--- src/rtl/csa_seq_add_ctrl.sv ---
// Multi-cycle add/subtract sequencer: one 4-bit carry-skip slice is time-shared,
// one nibble per clock, LSB first, with the inter-nibble carry held in a register.

module carry_skip_adder (
   input  logic [3:0] a,
   input  logic [3:0] b,
   input  logic       cin,
   output logic [3:0] sum,
   output logic       carry
);
   logic [3:0] w_p;
   logic [3:0] w_g;
   logic       w_c1;
   logic       w_c2;
   logic       w_c3;
   logic       w_c4;

   assign w_p  = a ^ b;
   assign w_g  = a & b;
   assign w_c1 = w_g[0] | (w_p[0] & cin);
   assign w_c2 = w_g[1] | (w_p[1] & w_c1);
   assign w_c3 = w_g[2] | (w_p[2] & w_c2);
   assign w_c4 = w_g[3] | (w_p[3] & w_c3);
   assign sum  = w_p ^ {w_c3, w_c2, w_c1, cin};
   // When every bit propagates, the incoming carry bypasses the ripple chain.
   assign carry = (&w_p) ? cin : w_c4;
endmodule

module csa_seq_add_ctrl #(
   parameter int WIDTH = 16
) (
   input  logic             clk,
   input  logic             rst_n,
   input  logic             in_valid,
   output logic             in_ready,
   input  logic             op,
   input  logic [WIDTH-1:0] a,
   input  logic [WIDTH-1:0] b,
   input  logic             cin,
   output logic             out_valid,
   input  logic             out_ready,
   output logic [WIDTH-1:0] result,
   output logic             cout,
   output logic             ovf,
   output logic             busy
);
   localparam int NIB = WIDTH / 4;
   localparam int CW  = (NIB > 1) ? $clog2(NIB) : 1;

   localparam logic [1:0] S_IDLE = 2'd0;
   localparam logic [1:0] S_RUN  = 2'd1;
   localparam logic [1:0] S_DONE = 2'd2;

   generate
      if (((WIDTH % 4) != 0) || (WIDTH < 8)) begin : g_bad_width
         $error("csa_seq_add_ctrl: WIDTH must be a multiple of 4 and at least 8");
      end
   endgenerate

   logic [1:0]       r_state;
   logic [CW-1:0]    r_cnt;
   logic             r_carry;
   logic [WIDTH-1:0] r_a;
   logic [WIDTH-1:0] r_b;
   logic [WIDTH-1:0] r_result;
   logic             r_cout;
   logic             r_ovf;

   logic [3:0]       w_a_nib;
   logic [3:0]       w_b_nib;
   logic [3:0]       w_sum;
   logic             w_carry;
   logic             w_last;
   logic             w_accept;

   assign w_a_nib  = r_a[{r_cnt, 2'b00} +: 4];
   assign w_b_nib  = r_b[{r_cnt, 2'b00} +: 4];
   assign w_last   = (r_cnt == CW'(NIB - 1));
   assign in_ready = (r_state == S_IDLE) & rst_n;
   assign w_accept = in_valid & in_ready;

   carry_skip_adder u_slice (
      .a     (w_a_nib),
      .b     (w_b_nib),
      .cin   (r_carry),
      .sum   (w_sum),
      .carry (w_carry)
   );

   always_ff @(posedge clk or negedge rst_n) begin
      if (!rst_n) begin
         r_state  <= S_IDLE;
         r_cnt    <= '0;
         r_carry  <= 1'b0;
         r_a      <= '0;
         r_b      <= '0;
         r_result <= '0;
         r_cout   <= 1'b0;
         r_ovf    <= 1'b0;
      end else begin
         case (r_state)
            S_IDLE: begin
               if (w_accept) begin
                  // Subtract is a + ~b + 1, so the +1 rides in as the first carry.
                  r_a      <= a;
                  r_b      <= op ? ~b : b;
                  r_carry  <= op ? 1'b1 : cin;
                  r_result <= '0;
                  r_cnt    <= '0;
                  r_state  <= S_RUN;
               end
            end
            S_RUN: begin
               r_result[{r_cnt, 2'b00} +: 4] <= w_sum;
               r_carry <= w_carry;
               r_cnt   <= r_cnt + 1'b1;
               if (w_last) begin
                  r_cout  <= w_carry;
                  r_ovf   <= (r_a[WIDTH-1] == r_b[WIDTH-1]) && (w_sum[3] != r_a[WIDTH-1]);
                  r_cnt   <= '0;
                  r_state <= S_DONE;
               end
            end
            S_DONE: begin
               if (out_ready) begin
                  r_state <= S_IDLE;
               end
            end
            default: r_state <= S_IDLE;
         endcase
      end
   end

   assign out_valid = (r_state == S_DONE);
   assign busy      = (r_state != S_IDLE);
   assign result    = r_result;
   assign cout      = r_cout;
   assign ovf       = r_ovf;
endmodule

--- config.mk ---
export PLATFORM = asap7
export DESIGN_NAME = csa_seq_add_ctrl
export DESIGN_NICKNAME = d
export VERILOG_FILES = /design/src/rtl/csa_seq_add_ctrl.sv
export SDC_FILE = /design/constraint.sdc
export NUM_CORES = 1
export LEC_CHECK = 0
export BUFFER_PORTS_ARGS = -buffer_cell BUFx2_ASAP7_75t_R
export CAP_MARGIN = 10
export CORE_ASPECT_RATIO = 0.8
export CORE_MARGIN = 1.5
export CORE_UTILIZATION = 25
export CORNER = WC
export CTS_CLUSTER_SIZE = 20
export DETAILED_ROUTE_END_ITERATION = 12
export GPL_TIMING_DRIVEN = 0
export HOLD_SLACK_MARGIN = 5.0
export SYNTH_ARGS = -nofsm -noshare
export SYNTH_HDL_FRONTEND = slang
export SYNTH_SLANG_ARGS = --single-unit
--- constraint.sdc ---
# times in ps, capacitances in fF
create_clock -name clk -period 690 [get_ports clk]
set_clock_uncertainty 15 [all_clocks]
set_input_delay 34.5 -clock clk [delete_from_list [all_inputs] [get_ports clk]]
set_output_delay 34.5 -clock clk [all_outputs]
set_load 1 [all_outputs]
==> results.toml, run 1 <==
[status]
status = "finished, final reports clean"

[sta]
hold_viol = 0
fin_crit_ps = 688
clock.fmax_mhz = 1450
drv_slew = 0
period_share_pct = 99.7
finalSetupViolations = 0
rsz0062_at_grt = "true"
slew_headroom_pct = 50.9
tightest_slew_ps = 157
whs_ps = 10.2

[power]
switching_share_pct = 40.4
powerDensity_nw_per_um2 = 8030
clkPwrFrac_pct = 6.6
pwr-share-seq_pct = 29.7
comb_power_share_pct = 63.7
power_uw = 495
irDropWorstVdd_uv = 2450
leakage_nw = 609
p_switching_uw = 200
intPower_uw = 295

[routing]
vias = 3432
ant_nets = 0
routed_via_density = 5.89
remaining_drc_errors = 0
dr.first_iter.drc_count = 65
post_drt_wl_per_cell_microns = 1.83
drt_pass1_iterations = 3
wl_microns = 1070

[worst_setup_path]
r2r_start = "r_cnt[1]$_DFFE_PN0P_"
worstSetupPathType = "reg -> reg"
setup.worst_path.end = "ovf$_DFFE_PN0P_"
r2r_cells = 14
critPathLaunch = "r_cnt[1]$_DFFE_PN0P_"
required_ps = 734
cp-start-kind = "flop"
critPathArrivalTime_ps = 731
cp_max_fo = 7
end_kind = "flop"
reg2reg_slack_ps = 2
rr_endpoint = "ovf$_DFFE_PN0P_"

[die]
die_w_microns = 18.1
start_util_pct = 25.5
num_io_pins = 59
dieHeight_microns = 15.1
dieArea_sq_um = 273
core.rowCount = 44
core-area_sq_um = 179

[clocking]
clk_latency_ps = 85
htree_levels = 2
cts.path.max_buffers = 2
cts_tree = "done"
cts_inserted_buffers = 5
clkSinkCount = 55
clk_pin_slew_ps = 42
clock-root-buffer = "BUFx4"

[placed_design]
place_congestion = 0.559
dp_hpwl_microns = 819
placed_area_sq_um = 55.8
io_buffers = 57

[job]
cap_violations = 0

[grt]
grt_pass1_wl_microns = 1650
track_usage_pct = 4.77
grt_pass1_vias = 3268
grt_max_degree = 25
grt_overflow = 0

[cells_and_area]
antennaDiodeCount = 0
final_cell_area_sq_um = 61.7
nNetsFinal = 538
drive_gt1_share_pct = 47.3
fillers = 904
syn2layout_area_growth_pct = 35.3

[worst_hold_path]
min_from = "a[3]"
hold_class = "in -> reg"

[yosys]
syn_avg_cell_area_sq_um = 0.149
ys_warn_count = 1
synth.distinct_cells = 33
ys_ff_latch = 55
synth.yosys.seq_area_share_pct = 45.7
synth.cell_area_sq_um = 45.6
netlist_instances = 306
## stage by stage
stage	std cells	worst slack (ps)	setup TNS (ps)	utilization [%]
after floorplan	360	-31.2	-71.0	-
after global placement	505	-106	-385	30.8
after detailed placement	507	-112	-450	31.2
after CTS	575	-6.86	-6.86	34.1
after global routing	583	-27.2	-56.1	34.5
final	583	2.27	0	34.5
## synthesized netlist by cell type (all sizes together)
cell type / instances / area (sq um)
OA21: 13 / 1.33
NOR2: 21 / 1.84
INV: 41 / 1.87
FA: 4 / 0.816
OAI22: 8 / 1.17
NAND2: 21 / 1.90
OR5: 8 / 0.933
AND2: 15 / 1.31
OA211: 11 / 1.28
AOI211: 1 / 0.175
OR2: 7 / 0.612
OR3: 2 / 0.175
AO21: 26 / 2.29
OAI21: 7 / 0.816
AND4: 4 / 0.423
BUF: 23 / 2.39
XNOR2: 16 / 2.57
AND3: 6 / 0.525
OR4: 2 / 0.204
AO31: 3 / 0.700
TIEHI: 1 / 0.0437
AOI21: 10 / 1.17
OA31: 1 / 0.219
DFFASRHQN: 55 / 20.8
## power groups by stage
stage               sequential (mW)  clock (mW)  combinational [mW]
floorplan                     0.146           0               0.215
global placement              0.149           0               0.262
detailed placement            0.150           0               0.266
CTS                           0.147      0.0332               0.296
global route                  0.150      0.0353               0.332
finish                        0.147      0.0326               0.315
## area by class of cell
class / count / area, sq um / share of cell area [%]
repair buffers: 129 / 9.91 / 16.1
multi-input cells: 186 / 20.6 / 33.4
inverters: 41 / 1.87 / 3.02
tie cells: 55 / 2.41 / 3.90
flip-flops and latches: 55 / 20.8 / 33.8
plain buffers: 23 / 2.90 / 4.70
well taps: 88 / 2.57 / 4.16
clock buffers: 6 / 0.583 / 0.945
## placed cells by master, fill, tap and decap left out, drive strengths merged
master	instances
BUF	158
DFFASRHQN	55
TIEHI	55
INV	41
AO21	26
NAND2	21
NOR2	21
XNOR2	16
AND2	15
OA21	13
OA211	11
AOI21	10
OAI22	8
OR5	8
OR2	7
OAI21	7
AND3	6
FA	4
AND4	4
AO31	3
OR4	2
OR3	2
AOI211	1
OA31	1
## worst max-delay path: stages (launching register included)
cell,delay [ps]
DFFASRHQNx1,100
BUFx6f,40
BUFx12f,29
NAND2x2,11
OA211x2,61
NOR2x2,21
FAx1,40
FAx1,42
INVx1,28
FAx1,34
INVx1,27
FAx1,80
BUFx3,51
AND3x1,41
OA31x2,40
## logic make-up (layout without fill, tap and decap cells)
family	Yosys count	count (layout)	synth area share, %
flops	55	55	45.7
other cells	1	55	0.0959
xor+xnor	16	16	5.63
simple gates	86	86	17.4
compound gates	80	80	20.1
buf+inv	64	199	9.34
fa+ha+maj	4	4	1.79
## state kept, by name (all words and copies together) (netlist names)
register and flops:
ovf 1, r_a 16, r_carry 1, result 16
r_cnt 2, cout 1, r_state 2, r_b 16
## layer usage
metal	global-route usage [%]	share of wire (%)	vias up	wire length, microns
M1	-	-	1315	-
M2	12.1	45	1896	480
M3	8.59	44	191	465
M4	1.58	8.5	30	90
M5	1.04	2.7	0	29
M6	0	0	0	0
M7	0	0	-	0
## worst min path at each step
stage	cells past startpoint	end
2_1_floorplan	0	cout$_DFFE_PN0P_
3_3_place_gp	3	r_state[1]$_DFFE_PN0P_
3_5_place_dp	1	result[3]$_DFFE_PN0P_
4_1_cts	4	r_a[6]$_DFFE_PN0P_
5_1_grt	4	r_a[11]$_DFFE_PN0P_
6_report	4	r_a[3]$_DFFE_PN0P_
## repair_timing
action	in CTS	in global routing
pin swaps	8	9
hold buffers	55	0
gates resized for setup	3	3
hold endpoints to repair	65	0
setup buffers	7	8
endpoints found under the setup margin	8	5
(Power assumes the default switching activity.)
==> run 2, diff against run 1 <==
- CORE_ASPECT_RATIO: 0.8 -> not set
- TNS_END_PERCENT: not set -> 5
==> results.toml, run 2 (synthesis results as in run 1) <==
[worst_hold_path]
hold_class = "in -> reg"

[clocking]
htree_levels = 2
cts_tree = "done"
clock-root-buffer = "BUFx4"
clk_latency_ps = 87
clk_pin_slew_ps = 44
clkSinkCount = 55
cts.path.max_buffers = 2
cts_inserted_buffers = 5

[worst_setup_path]
worstSetupPathType = "reg -> reg"
required_ps = 734
critPathArrivalTime_ps = 754
cp_max_fo = 8
end_kind = "flop"
cp-start-kind = "flop"

[power]
irDropWorstVdd_uv = 2210
clkPwrFrac_pct = 8.2
intPower_uw = 288
power_uw = 487
comb_power_share_pct = 61.4
switching_share_pct = 40.8
powerDensity_nw_per_um2 = 7810
leakage_nw = 616
pwr-share-seq_pct = 30.3
p_switching_uw = 199

[die]
core-area_sq_um = 178
dieHeight_microns = 16.5
num_io_pins = 59
die_w_microns = 16.5
start_util_pct = 25.6
dieArea_sq_um = 272
core.rowCount = 49

[sta]
tightest_slew_ps = 220
rsz0062_at_grt = "true"
slew_headroom_pct = 31.3
fin_crit_ps = 711
setup_ws_ps = -20.5
clock.fmax_mhz = 1410
hold_viol = 0
finalSetupViolations = 3
drv_slew = 0
tns_ps = -28.2
period_share_pct = 103

[placed_design]
place_congestion = 0.542
io_buffers = 57
dp_hpwl_microns = 813

[grt]
grt_overflow = 0
track_usage_pct = 4.64
grt_pass1_vias = 3242
grt_pass1_wl_microns = 1600
grt_max_degree = 31

[routing]
routed_via_density = 5.74
vias = 3417
wl_microns = 1050
drt_pass1_iterations = 3
remaining_drc_errors = 0
dr.first_iter.drc_count = 54
ant_nets = 0
post_drt_wl_per_cell_microns = 1.76

[cells_and_area]
nNetsFinal = 538
final_common_cell = "BUFx2"
antennaDiodeCount = 0
utilization_pct = 35.0
fillers = 898
layout_common_cells = "BUFx2, DFFASRHQNx1, TIEHIx1, INVx1, AO21x1"
syn2layout_area_growth_pct = 36.7
drive_gt1_share_pct = 47.5

[status]
status = "complete, but fails checks"
violations = "setup timing"

[job]
cap_violations = 0
## run 2: worst max-delay path, stage by stage, from the launching register on
cell	delay (ps)
DFFASRHQNx1	102
BUFx6f	42
BUFx12f	31
NAND2x2	11
OA211x2	61
NOR2x2	22
FAx1	39
FAx1	41
INVx1	28
FAx1	37
INVx1	27
FAx1	86
BUFx3	53
AND3x1	42
OA31x2	40
## run 2: cell type report
| cell class | instances | area (sq um) | share of cell area (%) |
|---|---|---|---|
| flip-flops and latches | 55 | 20.8 | 33.4 |
| multi-input cells | 186 | 20.6 | 33.1 |
| repair buffers | 129 | 9.97 | 16.0 |
| plain buffers | 23 | 2.90 | 4.65 |
| well taps | 98 | 2.86 | 4.58 |
| tie cells | 55 | 2.41 | 3.86 |
| inverters | 41 | 1.87 | 2.99 |
| clock buffers | 7 | 0.787 | 1.26 |
| clock inverters | 1 | 0.0875 | 0.140 |
## run 2: timing repair
item / CTS / global route
resized for setup: 0 / 5
hold endpoints to repair: 89 / 4
setup buffers: 3 / 10
endpoints found under the setup margin: 7 / 7
pin swaps: 6 / 10
hold buffers: 52 / 4
gates cloned: 0 / 1
## run 2: worst paths after layout
check	from	end	slack (ps)	cells after the start
min	in_valid	r_a[12]$_DFFE_PN0P_	6	4
min in group asynchronous	rst_n	result[1]$_DFFE_PN0P_	29	6
max	r_cnt[1]$_DFFE_PN0P_	ovf$_DFFE_PN0P_	-21	14
min reg2reg	result[3]$_DFFE_PN0P_	result[3]$_DFFE_PN0P_	70	1
max in group asynchronous	rst_n	r_a[2]$_DFFE_PN0P_	520	8
max reg2reg	r_cnt[1]$_DFFE_PN0P_	ovf$_DFFE_PN0P_	-21	14
## run 2: per-layer routing
metal  wire length [microns]  share of wire [%]  up-vias  track usage (%)
M7                         0                  0        -                0
M6                         0                  0        0                0
M5                        34                3.2        0             1.15
M4                        73                7.0       30             1.39
M3                       500                 48      161             9.05
M2                       438                 42     1909             11.0
M1                         -                  -     1317                -
## run 2: stage by stage
step / hold WS (ps) / cells / setup WS [ps] / instance area, sq um
after CTS: 5.92 / 580 / -32.6 / 61.0
after floorplan: -8.75 / 360 / -31.8 / 48.4
after detailed placement: 12.9 / 517 / -120 / 56.1
after global placement: 55.9 / 515 / -108 / 55.4
after global routing: 5.32 / 595 / -50.4 / 62.3
final: 6.33 / 595 / -20.5 / 62.3
## run 2: power by group through the flow
stage | registers (mW) | clock network [mW] | logic [mW]
after global placement | 0.150 | 0 | 0.261
after detailed placement | 0.150 | 0 | 0.265
final | 0.148 | 0.0400 | 0.299
after floorplan | 0.146 | 0 | 0.215
after CTS | 0.148 | 0.0403 | 0.286
after global routing | 0.150 | 0.0426 | 0.313
==> run 3, diff against run 2 <==
- ABC_AREA: not set -> 1
- ABC_CLOCK_PERIOD_IN_PS: not set -> 690
==> results.toml, run 3 <==
[status]
status = "finished, final reports clean"

[yosys]
synth-xor-area-share_pct = 5.42
synth-compound-area-share_pct = 18.8
synth_common_cells = "INVx1, DFFASRHQNx1, OAI21x1"
synth_comb_area_leader = "simple AND/OR/NAND/NOR gates"
yosysTopAreaCell = "DFFASRHQNx1"
synth.cell_area_sq_um = 47.3
synth.distinct_cells = 30
yosys-top-cells-area = "DFFASRHQNx1, OAI21x1, INVx1"
async_flop_share_pct = 100
ys_warn_count = 1
synthFlopType = "DFFASRHQNx1"
netlist_instances = 334
yosysTopAreaCellShare_pct = 44.0
yosysMostFrequentCell = "INVx1"
synthSimpleGateAreaFrac_pct = 19.9
synth.yosys.seq_area_share_pct = 44.0
syn_avg_cell_area_sq_um = 0.142
ys_ff_latch = 55
synthAdderAreaFrac_pct = 1.72

[cells_and_area]
nNetsFinal = 592
drive_gt1_share_pct = 41.2
antennaDiodeCount = 0
layout_common_cells = "BUFx2, INVx1, OAI21x1, DFFASRHQNx1, TIEHIx1"
final_cell_area_sq_um = 65.6
final_common_cell = "BUFx2"
fillers = 926
syn2layout_area_growth_pct = 38.6
multi_input_comb_area_sq_um = 21.9
register_area_sq_um = 20.8

[worst_setup_path]
max_stage_delay_ps = 121
cp-start-kind = "flop"
cp_common_cell = "FAx1"
required_ps = 734
cp_slowest_cell = "DFFASRHQNx1"
critPathArrivalTime_ps = 729
worstSetupPathType = "reg -> reg"
path_cells = "BUFx6f -> NAND2x2 -> INVx4 -> AO22x2 -> NOR2x1 -> FAx1 -> FAx1 -> INVx1 -> FAx1 -> INVx1 -> FAx1 -> BUFx3 -> AND3x1 -> NOR2x1 -> OAI21x1"
cp_max_fo = 4
end_kind = "flop"

[placed_design]
placed_area_sq_um = 57.4
dp_hpwl_microns = 779
place_congestion = 0.539
io_buffers = 57

[routing]
dr_wl_m3_microns = 482
remaining_drc_errors = 0
drt_pass1_iterations = 2
dr.first_iter.drc_count = 40
post_drt_wl_per_cell_microns = 1.53
wl_m2_microns = 402
routed_via_density = 5.31
wl_microns = 995
ant_nets = 0
wl_m4_microns = 84
vias = 3459

[die]
dieHeight_microns = 16.8
core.rowCount = 50
start_util_pct = 25.6
num_io_pins = 59
die_w_microns = 16.8
dieArea_sq_um = 281
core-area_sq_um = 185

[sta]
finalSetupViolations = 0
hold_viol = 0
rsz0062_at_grt = "true"
slew_headroom_pct = 47.4
clock.fmax_mhz = 1460
drv_slew = 0
period_share_pct = 99.3
fin_crit_ps = 685
tightest_slew_ps = 168
tns_ps = 0

[grt]
track_usage_pct = 4.44
grt_max_degree = 25
grt_pass1_vias = 3325
grt_pass1_wl_microns = 1610
grt_overflow = 0

[clocking]
cts_inserted_buffers = 5
cts_tree = "done"
clk_latency_ps = 86
clock-root-buffer = "BUFx4"
clk_pin_slew_ps = 42
htree_levels = 2
cts.path.max_buffers = 2
clkSinkCount = 55

[power]
pwr-share-seq_pct = 28.0
comb_power_share_pct = 63.9
switching_share_pct = 44.8
clkPwrFrac_pct = 8.1
irDropWorstVdd_uv = 2100
powerDensity_nw_per_um2 = 7370
p_switching_uw = 216
intPower_uw = 266
leakage_nw = 628

[worst_hold_path]
hold_class = "in -> reg"

[job]
cap_violations = 0
[run 3: cell count changes after synthesis, sizes merged, moves of 8 or more]
cell,delta
OA211,-11
NAND2,+18
OR3,+11
AO21,-19
INV,+31
OAI22,-8
OR5,-8
OA21,-9
AOI21,-8
BUF,-9
OAI21,+48
[run 3: cell type report]
class	count	share of cell area (%)
Multi-Input combinational cell	192	33.3
Tap cell	100	4.44
Clock buffer	8	1.31
Timing Repair Buffer	156	18.3
Buffer	13	2.16
Tie cell	55	3.67
Inverter	72	5.04
Sequential cell	55	31.8
[run 3: path summary, 6_finish.rpt]
| path | from | to | slack, ps | depth (start not counted) |
|---|---|---|---|---|
| worst max-delay path | r_cnt[1]$_DFFE_PN0P_ | ovf$_DFFE_PN0P_ | 5 | 15 |
| worst max register to register | r_cnt[1]$_DFFE_PN0P_ | ovf$_DFFE_PN0P_ | 5 | 15 |
| worst min-delay path | a[6] | r_a[6]$_DFFE_PN0P_ | 7 | 5 |
| worst min register to register | result[7]$_DFFE_PN0P_ | result[7]$_DFFE_PN0P_ | 66 | 1 |
| min in group asynchronous | rst_n | result[8]$_DFFE_PN0P_ | 12 | 5 |
| max in group asynchronous | rst_n | r_b[14]$_DFFE_PN0P_ | 575 | 6 |
[run 3: metrics by stage]
| stage | hold WS (ps) | instances | worst slack, ps | power, mW | utilization, % |
|---|---|---|---|---|---|
| global route | 5.43 | 651 | -19.3 | 0.507 | 35.4 |
| detailed placement | 30.5 | 547 | -156 | 0.413 | 31.0 |
| floorplan | -8.75 | 388 | -57.8 | 0.363 | - |
| finish | 7.35 | 651 | 4.78 | 0.483 | 35.4 |
| global placement | 52.7 | 545 | -151 | 0.410 | 30.7 |
| CTS | 5.66 | 643 | -9.51 | 0.480 | 35.1 |
[run 3: what timing repair did]
action,CTS,global route
hold buffers,77,6
endpoints found under the setup margin,9,5
pin swaps,9,8
gates resized for setup,7,8
hold endpoints to repair,75,6
setup buffers,11,3
[run 3: cells by family after synthesis]
logic type	count (synthesis)
XOR/XNOR	16
AO/OA/AOI/OAI	77
flip-flops	55
other	1
buffers and inverters	86
adder cells (fa/ha/maj)	4
AND/OR/NAND/NOR	95
[run 3: power groups by stage]
stage	clock network [mW]	registers, mW	logic (mW)
final	0.0393	0.135	0.309
after global routing	0.0425	0.138	0.327
after CTS	0.0403	0.136	0.304
after detailed placement	0	0.140	0.273
after global placement	0	0.139	0.271
after floorplan	0	0.137	0.226
[run 3: metal layers]
metal  vias to the layer above  track usage, %  part of all wire (%)
M7                           -               0                     0
M2                        1883            10.1                    40
M1                        1391               -                     -
M6                           0               0                     0
M4                          29            1.77                   8.4
M3                         156            8.74                    48
M5                           0            1.04                   2.5
[run 3: worst max-delay path: cells and delay by family (launching register included)]
| family | cells | cell delay, ps |
|---|---|---|
| adders and majority gates | 4 | 194 |
| buffers and inverters | 5 | 165 |
| DFF | 1 | 121 |
| and+or+nand+nor | 4 | 103 |
| AOI/OAI and AO/OA | 2 | 60 |
